<file path="config.mk">
export PLATFORM = ihp-sg13g2
export DESIGN_NAME = piradip_stream_to_lanes
export DESIGN_NICKNAME = d
export VERILOG_FILES = /design/src/rtl/piradip_stream_to_lanes.sv
export SDC_FILE = /design/constraint.sdc
export NUM_CORES = 1
export LEC_CHECK = 0
export BUFFER_PORTS_ARGS = -buffer_cell sg13g2_buf_2
export CAP_MARGIN = 20
export CORE_ASPECT_RATIO = 0.75
export CORE_MARGIN = 25
export CORE_UTILIZATION = 53
export DETAILED_ROUTE_END_ITERATION = 7
export PLACE_DENSITY = 0.78
export SYNTH_ARGS = -nofsm -noshare
export SYNTH_HDL_FRONTEND = slang
export SYNTH_SLANG_ARGS = --single-unit
</file>
<file path="constraint.sdc">
create_clock -name clk -period 1.1 [get_ports clk]
set_input_delay 0.165 -clock clk [delete_from_list [all_inputs] [get_ports clk]]
set_output_delay 0.165 -clock clk [all_outputs]
set_load 0.01 [all_outputs]
</file>
<file path="src/rtl/piradip_stream_to_lanes.sv">
// piradip_stream_to_lanes
// Splits WIDTH-bit AXI-Stream words into LANES-bit output beats.
// Storage is one shift register (SR) that is being emitted plus one hold
// register (HR) that catches the next word, so consecutive words leave
// back-to-back with no idle beat between them. tlast marks the final slice
// of every word. align flushes everything without emitting a tlast.

module piradip_stream_to_lanes #(
    parameter int WIDTH     = 32,
    parameter int LANES     = 1,
    parameter bit MSB_FIRST = 1'b1
) (
    input  logic             clk,
    input  logic             rst,
    input  logic             align,
    input  logic [WIDTH-1:0] words_in_tdata,
    input  logic             words_in_tvalid,
    output logic             words_in_tready,
    output logic [LANES-1:0] bits_out_tdata,
    output logic             bits_out_tvalid,
    input  logic             bits_out_tready,
    output logic             bits_out_tlast,
    output logic             busy
);

    localparam int SLICES = WIDTH / LANES;
    localparam int CW     = (SLICES > 1) ? $clog2(SLICES) : 1;
    localparam logic [CW-1:0] LAST_CNT = CW'(SLICES - 1);

    generate
        if ((WIDTH % LANES) != 0) begin : g_bad_lanes
            $error("piradip_stream_to_lanes: WIDTH must be a multiple of LANES");
        end
    endgenerate

    logic [WIDTH-1:0] r_sr;
    logic             r_sr_valid;
    logic [CW-1:0]    r_cnt;
    logic [WIDTH-1:0] r_hr;
    logic             r_hr_valid;

    logic w_last;
    logic w_fire_out;
    logic w_fire_in;
    logic w_sr_free;

    // Move the next slice to the emitting end of the shift register.
    function automatic logic [WIDTH-1:0] advance(input logic [WIDTH-1:0] v);
        if (MSB_FIRST) begin
            advance = v << LANES;
        end else begin
            advance = v >> LANES;
        end
    endfunction

    // Input readiness depends only on the hold register being empty; a word
    // arriving during rst or align would be discarded, so refuse it.
    assign words_in_tready = ~r_hr_valid & ~rst & ~align;

    assign w_last     = r_sr_valid & (r_cnt == LAST_CNT);
    assign w_fire_out = r_sr_valid & bits_out_tready;
    assign w_fire_in  = words_in_tvalid & words_in_tready;
    // SR can take a new word when empty or when its final slice leaves now.
    assign w_sr_free  = ~r_sr_valid | (w_fire_out & w_last);

    assign bits_out_tvalid = r_sr_valid;
    assign bits_out_tlast  = w_last;
    assign busy            = r_sr_valid | r_hr_valid;

    generate
        if (MSB_FIRST) begin : g_msb
            assign bits_out_tdata = r_sr[WIDTH-1 -: LANES];
        end else begin : g_lsb
            assign bits_out_tdata = r_sr[LANES-1:0];
        end
    endgenerate

    // Shift/hold register update: reset and align clear, otherwise refill SR
    // from HR first, then straight from the input, and park extra words in HR.
    always_ff @(posedge clk) begin
        if (rst || align) begin
            r_sr       <= '0;
            r_sr_valid <= 1'b0;
            r_cnt      <= '0;
            r_hr       <= '0;
            r_hr_valid <= 1'b0;
        end else if (w_sr_free) begin
            r_cnt <= '0;
            if (r_hr_valid) begin
                r_sr       <= r_hr;
                r_sr_valid <= 1'b1;
                if (w_fire_in) begin
                    r_hr <= words_in_tdata;
                end else begin
                    r_hr_valid <= 1'b0;
                end
            end else if (w_fire_in) begin
                r_sr       <= words_in_tdata;
                r_sr_valid <= 1'b1;
            end else begin
                r_sr_valid <= 1'b0;
            end
        end else begin
            if (w_fire_out) begin
                r_sr  <= advance(r_sr);
                r_cnt <= r_cnt + CW'(1);
            end
            if (w_fire_in) begin
                r_hr       <= words_in_tdata;
                r_hr_valid <= 1'b1;
            end
        end
    end

endmodule

</file>
---- After elaboration in Yosys (flattened, before gate mapping) ----
Index checks and enable logic that the tools add are counted.
storage, ports and cells
  register bits ........................... 71
  input bits .............................. 37
  output and inout port bits .............. 5
  logic and storage cells ................. 38
cells by class
  $add $sub $neg .......................... 1
  eq/ne operators ......................... 3
  multiplexer cells ....................... 12
  bitwise logic cells ..................... 12
  reductions and logical operators ........ 5
operators with widths
  cell                                                           number
  32-bit two-way mux                                             7
  1-bit AND                                                      6
  5-bit by 1-bit adder with 5-bit output, second input constant  1
  5-bit equality test, second input constant                     1
  1-bit two-way mux                                              5
  1-bit NOT                                                      4
  2-bit nonzero test                                             2
  3-bit != test, second input constant                           1
  2-bit != test, second input constant                           1
  1-bit OR                                                       2
  2-bit AND reduction                                            1
  2-bit OR reduction                                             1
  1-bit logical OR                                               1

---- Logic depth before layout (Yosys ltp) ----
Gate-level depths: netlist of run 1.
  depth in word-level cells ............... 7
  gate-level depth with buffers ........... 8

---- Worst setup path before layout of run 1 ----
OpenSTA, ideal clock, no wires.
  path kind ............................... reg2reg
  start point ............................. reg r_cnt[2]
  end point ............................... reg r_sr[1]
  arrival ................................. 980 ps
  data required time ...................... 971 ps
  path slack .............................. -9 ps
  stages on the path, launching flop included .. 8
  period minus slack after synthesis ...... 1109 ps
  path through ............................ dfrbpq_1 -> nand4_1 -> o21ai_1 -> buf_2 -> a21o_1 -> buf_2 -> nand3_1 -> o21ai_1
on the way
  cells in the longest elaborated chain, start to end .. 6
ends and longest elaborated chain
  what                                                                  RTL line  text
  start, declared                                                       38        logic [CW-1:0] r_cnt;
  start signal, assigned                                                106       r_cnt <= r_cnt + CW'(1);
  5-bit equality test (*)                                               60        assign w_last = r_sr_valid & (r_cnt == LAST_CNT);
  1-bit AND (*)                                                         60
  1-bit AND (*)                                                         64        assign w_sr_free = ~r_sr_valid | (w_fire_out & w_last);
  1-bit OR (*)                                                          64
  3-bit != test (no source line) or 2-bit nonzero test (tied branches)  -
  2-bit AND reduction (no source line)                                  -
  end signal, assigned                                                  90        r_sr <= r_hr;
  end signal, assigned                                                  98        r_sr <= words_in_tdata;
  end signal, assigned                                                  105       r_sr <= advance(r_sr);
  end, declared                                                         36        logic [WIDTH-1:0] r_sr;
Every way passes the cells marked *; elsewhere a longest branch is shown, timed or not.
A chain may end at the register's enable or synchronous reset.

---- Worst setup path after layout of run 1 ----
  start point ............................. reg r_cnt[3]
  end point ............................... reg r_sr[26]
Same word-level chain as after synthesis.

==> results of run 1 <==
routing by layer:
layer | track usage (%) | routed length [um] | share of wire (%) | up-vias
Metal1 | - | - | - | 1852
Metal2 | 22.0 | 9030 | 51 | 1821
Metal3 | 14.0 | 7470 | 43 | 195
Metal4 | 0.103 | 1030 | 5.9 | 8
Metal5 | 0 | 43 | 0.24 | -
stage by stage:
step           util, %  power [uW]  hold WS [ns]  worst slack (ns)
3_5_place_dp      65.9        3960         0.282           -0.0788
3_3_place_gp      65.9        3950         0.277           -0.0324
4_1_cts           78.8        5890      0.000383            -0.126
5_1_grt           81.6        6130      -0.00701            -0.285
6_report          81.6        5950        0.0147            -0.213
2_1_floorplan        -        3800         0.267          -0.00169
synthesized netlist by cell type:
cell type  instances  share of area, %
inv_1              4              0.33
a21o_1            13               2.5
nand4_1            1              0.16
nand2b_1          13               1.8
buf_2              7              0.96
dfrbpq_1          71                53
nand2_1           89               9.8
nand3_1           22               3.0
buf_8              1              0.36
a21oi_1           67               9.2
mux2_1             1              0.27
tiehi              1              0.11
a21oi_2            1              0.22
buf_1             27               3.0
o21ai_1           64               8.8
nor2_1            22               2.4
nor2b_1           20               2.7
nand2_2            1              0.16
nor3_1             2              0.27
xor2_1             1              0.22
or2_1              4              0.55
xnor2_1            3              0.66
registers in the layout (all words and copies together), names as in the netlist:
| register | count |
|---|---|
| r_hr | 32 |
| r_hr_valid | 1 |
| bits_out_tvalid | 1 |
| r_sr | 32 |
| r_cnt | 5 |
kinds of logic after synthesis:
group                     Yosys count  share of synthesized area (%)
and+or+nand+nor                   174                           20.9
AOI/OAI and AO/OA                 145                           20.7
DFF                                71                           52.6
buffers and inverters              39                           4.61
xor gates and xnor gates            4                          0.878
muxes                               1                          0.274
other                               1                          0.110
final timing paths:
check / start / to / slack (ns)
worst max-delay path: r_cnt[3] / r_sr[26] / -0.21
worst min-delay path: words_in_tdata[17] / r_hr[17] / 0.01
worst max register to register: r_cnt[3] / r_sr[26] / -0.21
worst min register to register: r_sr[22] / r_sr[22] / 0.29
critical path: cells and delay by family, from the launching register on:
| family | cells | cell delay, ns |
|---|---|---|
| and+or+nand+nor | 1 | 0.19 |
| AOI/OAI and AO/OA | 4 | 0.52 |
| DFF | 1 | 0.19 |
| buffers and inverters | 2 | 0.28 |
where the power goes:
| group | internal (uW) | switching (uW) | total [uW] |
|---|---|---|---|
| logic | 244 | 282 | 526 |
| registers | 3550 | 20.6 | 3570 |
| clock network | 1120 | 735 | 1850 |
| total | 4910 | 1040 | 5950 |
timing repair:
item,CTS,global route
pin swaps,72,19
hold endpoints to repair,9,7
hold buffers,9,7
endpoints found under the setup margin,64,72
resized for setup,146,34
setup buffers,7,3
area by class of cell:
type / instances / share of cell area [%]
repair buffers: 140 / 21.4
tie cells: 71 / 5.21
multi-input cells: 324 / 33.5
clock buffers: 17 / 3.97
flip-flops and latches: 71 / 35.2
clock inverters: 9 / 0.496
inverters: 4 / 0.220
==> impl_metrics.yaml, run 1 <==
logic_synthesis:
  syn-mean-instance-area_um2: 15.2
  yosysSeqAreaShare_pct: 52.6
  ys_ff_latch: 71
  synth_warnings: 1
  ys_types: 22
  syn-cell-area_um2: 6620
  synthCells: 435
critical_path:
  crit_required_ns: 1.30
  rr_worst_depth: 7
  path_cells: "nand4_1 > o21ai_1 > buf_2 > a21oi_2 > buf_2 > o21ai_1 > a21oi_1"
  critPathMaxStageDelay_ns: 0.19
  worstSetupPathType: "flip-flop to flip-flop"
  crit_path_end_kind: "flip-flop"
  critical_path.max_fanout: 5
  crit_arrival_ns: 1.51
  crit_slowest_cell: "dfrbpq_1"
  crit_path_start_kind: "flip-flop"
grt:
  overflow: 0
  grt_pass1_vias: 3838
  grt_max_degree: 17
  grt_use_total_pct: 8.83
  antenna_found_initial: 0
  grt_pass1_wl_um: 26200
placed_design:
  gp_congestion: 0.503
  port_buffers: 41
  place_inst: 585
  dpl-instance-area_um2: 7990
  post-dp-hpwl_um: 10700
routing:
  drtAntennaViolNets: 0
  drc: 0
  viasPerCell: 6.09
  wl_per_cell_um: 27.6
  drtIter0Drc: 405
  first_pass_iters: 5
  wl_um: 17600
  vias: 3876
floorplan:
  num_tap_cells: 0
  die_h_um: 147
  floorplan.die.width_um: 179
  rows: 25
  die_area_um2: 26300
  ioPinCount: 42
  core_area_um2: 12100
  start_util_pct: 54.6
timing:
  post-route-period-util_pct: 119
  period_minus_slack_ns: 1.31
  relSlewSlack_pct: 89.6
  grt_setup_unrepaired: "yes"
  slew_violations: 0
  fmax_mhz: 762
  layout_setup_ws_ns: -0.213
  clock_skew_ns: 0.00719
  setup_violations: 69
  hold_viol: 0
  drv_fanout: 1
  tightestPinTransition_ns: 0.260
  tns_ns: -7.59
clock_tree:
  numCtsBuffers: 17
  root_buffer: "buf_4"
  insertion_delay_ns: 0.33
  ctsLongestPathBuffers: 2
  cts.clk_slew.worst_paths_ns: 0.03
  cts_tree: "built"
  cts_max_level: 4
  cts_sinks: 71
min_path:
  whs_path_depth: 3
  min_path_type: "input pin to flip-flop"
cells_and_area:
  fin_nets: 666
  final_common_cell: "nand2_2"
  layout_common_cells: "nand2_2, tiehi, dfrbpq_1"
  n_antenna_cell: 0
  drive_gt1_share_pct: 36.8
  areaGrowthSynthToFinish_pct: 49.4
  n_fill_cell: 407
  final_cells: 636
  multiInputGateArea_um2: 3310
  fin_area_um2: 9880
  regArea_um2: 3480
outcome:
  status: "complete, but fails checks"
  violations: "max-fanout violations, negative setup slack"
pwr:
  ir_drop_mv: 11.2
  p_per_area_nw_per_um2: 602
  p_leak_uw: 0.239
run:
  maxCapViolCount: 0
(Power assumes the default switching activity.)
==> run 2, diff against run 1 <==
--- a/config.mk
+++ b/config.mk
@@ -11,6 +11,7 @@
 export CORE_MARGIN = 25
 export CORE_UTILIZATION = 53
 export DETAILED_ROUTE_END_ITERATION = 7
+export HOLD_SLACK_MARGIN = 0.12
 export PLACE_DENSITY = 0.78
 export SYNTH_ARGS = -nofsm -noshare
 export SYNTH_HDL_FRONTEND = slang
==> run 2 against run 1 <==
The flow still finishes with violations (max-fanout violations, negative setup slack). Global-route usage is 1.1 points higher. Final cell count is 3.0% higher. Critical path depth unchanged. Utilization grew 3.2 points. Setup slack worse by 0.063 ns. Sequential share of layout area is 1.3 points lower. Via count rose by 18%. Wire length increased by 35%. Largest cell class unchanged. Largest power group unchanged.
==> impl_metrics.yaml, run 2 (synthesis results as in run 1) <==
critical_path:
  rr_worst_depth: 7
  critPathMaxStageDelay_ns: 0.19
  crit_path_end_kind: "flip-flop"
  path_cells: "nand4_1 > o21ai_1 > buf_1 > a21o_2 > buf_8 > nand3_1 > o21ai_1"
  timing.rr.start: "r_cnt[3]"
  critPathMostFrequentCell: "o21ai_1"
  critPathTopFamily: "compound AO/OA/AOI/OAI gates"
  r2r_slack_ns: -0.28
  crit_required_ns: 1.28
  crit_path_start_kind: "flip-flop"
  path_buf_inv: 2
  critical_path.max_fanout: 8
  r2r-end: "r_sr[28]"
  crit_slowest_cell: "dfrbpq_1"
  worstSetupPathType: "flip-flop to flip-flop"
  crit_arrival_ns: 1.56
min_path:
  hold_start: "words_in_tvalid"
  whs_path_depth: 4
  hold_path_end: "r_hr_valid"
  min_path_type: "input pin to flip-flop"
timing:
  tightestPinTransition_ns: 0.278
  setup_violations: 70
  slew_violations: 0
  tns_ns: -10.30
  clock_skew_ns: 0.00623
  post-route-period-util_pct: 125
  hold_viol: 0
  drv_fanout: 1
  period_minus_slack_ns: 1.38
  relSlewSlack_pct: 88.9
  layout_setup_ws_ns: -0.276
  fmax_mhz: 727
  grt_setup_unrepaired: "yes"
  whs_ns: 0.198
placed_design:
  post-dp-hpwl_um: 10700
  port_buffers: 41
  gp_congestion: 0.503
cells_and_area:
  top_regs: "r_hr (32), r_sr (32), r_cnt (5)"
  fin_nets: 685
  multiInputGateArea_um2: 3320
  regArea_um2: 3480
  layout_common_cells: "nand2_2, tiehi, dfrbpq_1"
  final_common_cell: "nand2_2"
  drive_gt1_share_pct: 35.9
  n_antenna_cell: 0
  areaGrowthSynthToFinish_pct: 55.2
  n_fill_cell: 335
floorplan:
  num_tap_cells: 0
  die_area_um2: 26300
  die_h_um: 147
  core_area_um2: 12100
  ioPinCount: 42
  floorplan.die.width_um: 179
  start_util_pct: 54.6
  rows: 25
routing:
  drtIter0Drc: 584
  wl_per_cell_um: 36.2
  drc: 0
  drtAntennaViolNets: 0
  first_pass_iters: 4
  vias: 4561
  wl_um: 23700
  viasPerCell: 6.96
clock_tree:
  root_buffer: "buf_4"
  cts_tree: "built"
  cts.clk_slew.worst_paths_ns: 0.03
  insertion_delay_ns: 0.34
  cts_max_level: 4
  numCtsBuffers: 17
  cts_sinks: 71
  ctsLongestPathBuffers: 2
grt:
  antenna_found_initial: 0
  overflow: 0
  grt_use_total_pct: 9.97
  grt_pass1_wl_um: 29300
  grt_max_degree: 17
  grt_pass1_vias: 4124
run:
  maxCapViolCount: 0
pwr:
  p_leak_uw: 0.233
  ir_drop_mv: 6.11
  p_per_area_nw_per_um2: 596
outcome:
  violations: "max-fanout violations, negative setup slack"
  status: "complete, but fails checks"
## run 2: cell types whose count changed in the layout (fill, tap and decap cells not counted), moves of 3 or more
cell           change
buf_16             +3
buf_1              +5
nand2_2            +6
buf_2              -5
dlygate4sd3_1     +17
nand2_1            -6
## run 2: how the worst max path moves through the flow
stage | to | from | cells after the start
finish | r_sr[28] | r_cnt[3] | 7
detailed placement | r_sr[6] | r_cnt[1] | 7
CTS | r_sr[9] | r_cnt[2] | 7
global route | r_sr[26] | r_cnt[3] | 7
floorplan | r_sr[1] | r_cnt[3] | 7
global placement | r_sr[28] | r_cnt[3] | 8
## run 2: tightest hold or removal path: cells and delay by family
kind	cells	cell delay, ns
buf+inv	2	0.15
simple gates	2	0.14
## run 2: where the power goes
group	internal, uW	total (uW)	switching (uW)
Clock	1120	1930	804
Combinational	286	623	337
Sequential	3550	3570	25.2
Total	4960	6120	1170
## run 2: layer usage
metal | routed length [um] | track usage, %
Metal5 | 127 | 0
Metal3 | 9010 | 14.5
Metal4 | 3810 | 1.51
Metal2 | 10700 | 25.1
## run 2: area by class of cell
class | instances | share of cell area [%]
clock buffers | 17 | 3.82
clock inverters | 9 | 0.477
inverters | 4 | 0.212
multi-input cells | 324 | 32.3
flip-flops and latches | 71 | 33.9
tie cells | 71 | 5.02
repair buffers | 159 | 24.3
## run 2: per-stage QoR
stage / util (%) / power (uW) / area [um^2] / cells / worst slack, ns
after floorplan: - / 3800 / 7120 / 505 / -0.00169
final: 84.7 / 6120 / 10300 / 655 / -0.276
after CTS: 82.1 / 5940 / 9940 / 651 / -0.126
after global routing: 84.7 / 6260 / 10300 / 655 / -0.371
after global placement: 65.9 / 3950 / 7990 / 585 / -0.0324
after detailed placement: 65.9 / 3960 / 7990 / 585 / -0.0788
## run 2: timing repair
action / CTS / global route
endpoints found under the hold margin: 33 / 0
pin swaps: 72 / 22
resized for setup: 146 / 40
setup buffers: 7 / 4
setup endpoints to repair: 64 / 72
hold buffers: 33 / 0
==> run 3, diff against run 2 <==
--- a/config.mk
+++ b/config.mk
@@ -9,10 +9,10 @@
 export CAP_MARGIN = 20
 export CORE_ASPECT_RATIO = 0.75
 export CORE_MARGIN = 25
-export CORE_UTILIZATION = 53
+export CORE_UTILIZATION = 58
 export DETAILED_ROUTE_END_ITERATION = 7
 export HOLD_SLACK_MARGIN = 0.12
-export PLACE_DENSITY = 0.78
+export PLACE_DENSITY = 0.81
 export SYNTH_ARGS = -nofsm -noshare
 export SYNTH_HDL_FRONTEND = slang
 export SYNTH_SLANG_ARGS = --single-unit
==> constraint.sdc (replaced) <==
create_clock -name clk -period 1.4 [get_ports clk]
set_input_delay 0.21 -clock clk [delete_from_list [all_inputs] [get_ports clk]]
set_output_delay 0.21 -clock clk [all_outputs]
set_load 0.01 [all_outputs]
==> run 3 against run 2 <==
The flow finishes with violations (max-fanout violations). Register-to-register slack improved by 0.31 ns. Non-clock buffer count fell by 22. Clock skew fell by 0.0027 ns. Via count fell by 21%. Count of clock-buffer cells in the layout did not move. Largest power group unchanged.
==> impl_metrics.yaml, run 3 (synthesis results as in run 1) <==
placed_design:
  port_buffers: 41
  dpl-instance-area_um2: 7750
  place_inst: 568
  gp_congestion: 0.486
  post-dp-hpwl_um: 10400
routing:
  vias: 3593
  wl_metal2_um: 7420
  wl_metal4_um: 606
  dr_wl_metal3_um: 6790
  drtIter0Drc: 268
  drc: 0
  viasPerCell: 5.68
  wl_um: 14800
  first_pass_iters: 4
  drtAntennaViolNets: 0
  wl_per_cell_um: 23.4
floorplan:
  die_area_um2: 24700
  rows: 24
  die_h_um: 142
  core_area_um2: 11100
  start_util_pct: 59.3
  floorplan.die.width_um: 173
  ioPinCount: 42
  num_tap_cells: 0
clock_tree:
  cts.clk_slew.worst_paths_ns: 0.03
  numCtsBuffers: 17
  insertion_delay_ns: 0.33
  root_buffer: "buf_4"
  cts_max_level: 4
  cts_tree: "built"
  ctsLongestPathBuffers: 2
  cts_sinks: 71
pwr:
  power_frac_seq_pct: 60.9
  p_int_uw: 3840
  power.share.clock_pct: 31.3
  ir_drop_mv: 5.44
  combinationalPowerShare_pct: 7.7
  power.switching_uw: 766
  p_per_area_nw_per_um2: 522
  p_leak_uw: 0.208
  switching_share_pct: 16.6
critical_path:
  critPathTopFamily: "compound AO/OA/AOI/OAI gates"
  critical_path.max_fanout: 7
  worstSetupPathType: "flip-flop to flip-flop"
  path_cells: "nand4_1 > o21ai_1 > buf_2 > buf_1 > nor2_1 > a21o_1 > a21oi_1"
  crit_slowest_cell: "o21ai_1"
  crit_path_end_kind: "flip-flop"
  crit_path_start_kind: "flip-flop"
  path_buf_inv: 2
  critPathMaxStageDelay_ns: 0.23
  crit_required_ns: 1.60
  crit_arrival_ns: 1.56
timing:
  setup_violations: 0
  period_minus_slack_ns: 1.37
  drv_fanout: 1
  clock_skew_ns: 0.00348
  hold_viol: 0
  relSlewSlack_pct: 89.7
  slew_violations: 0
  fmax_mhz: 731
  tightestPinTransition_ns: 0.258
  post-route-period-util_pct: 97.7
cells_and_area:
  top_regs: "r_hr (32), r_sr (32), r_cnt (5)"
  fin_nets: 663
  final_common_cell: "nand2_1"
  layout_common_cells: "nand2_1, tiehi, dfrbpq_1"
  n_antenna_cell: 0
  final_cells: 633
  areaGrowthSynthToFinish_pct: 33.3
  drive_gt1_share_pct: 13.7
  n_fill_cell: 454
  fin_area_um2: 8820
grt:
  grt_pass1_wl_um: 23600
  grt_max_degree: 17
  grt_use_total_pct: 8.32
  grt_pass1_vias: 3704
  overflow: 0
  antenna_found_initial: 0
min_path:
  min_path_type: "input pin to flip-flop"
outcome:
  status: "complete, but fails checks"
  violations: "max-fanout violations"
run:
  maxCapViolCount: 0
run 3: path summary, 6_finish.rpt:
check	start	end	slack, ns	depth (start not counted)
hold / removal	align	r_sr[31]	0.20	5
setup / recovery	r_cnt[3]	r_sr[18]	0.03	7
setup reg to reg	r_cnt[3]	r_sr[18]	0.03	7
hold reg to reg	r_sr[7]	r_sr[7]	0.30	2
run 3: power by group through the flow:
stage	clock network, uW	logic (uW)	registers [uW]
after floorplan	0	162	2830
after global placement	0	265	2830
after detailed placement	0	271	2830
after CTS	1450	331	2800
after global routing	1560	388	2800
final	1440	355	2800
run 3: what timing repair did:
item                       CTS  global route
hold endpoints to repair    34             0
setup buffers                0             5
resized for setup            0             8
setup endpoints to repair    0            59
hold buffers                34             0
run 3: cell type report:
class | count | area (um^2) | share of cell area (%)
inverter | 4 | 21.8 | 0.247
tie | 71 | 515 | 5.84
clock inverter | 9 | 49.0 | 0.556
clock buffer | 17 | 392 | 4.44
sequential | 71 | 3480 | 39.5
multi-input combinational | 324 | 2830 | 32.1
timing repair buffer | 137 | 1530 | 17.3
run 3: per-layer routing:
layer | part of all wire (%) | GRT usage (%)
Metal2 | 50 | 20.9
Metal3 | 46 | 13.3
Metal4 | 4.1 | 0.0557
Metal5 | 0 | 0
run 3: stage by stage:
stage | hold slack, ns | setup slack, ns | power (uW) | setup TNS (ns) | utilization, %
after floorplan | 0.267 | 0.291 | 2990 | 0 | -
after global placement | 0.280 | 0.0862 | 3090 | 0 | 69.5
after detailed placement | 0.285 | 0.0190 | 3100 | 0 | 69.5
after CTS | 0.189 | 0.00995 | 4590 | 0 | 78.5
after global routing | 0.215 | -0.0174 | 4750 | -0.0334 | 79.1
final | 0.204 | 0.0321 | 4600 | 0 | 79.1
run 3: worst min-delay path, stage by stage:
cell and delay [ns]:
buf_2 0.05, nor2_1 0.07, buf_1 0.09, o21ai_1 0.04, a21oi_1 0.03
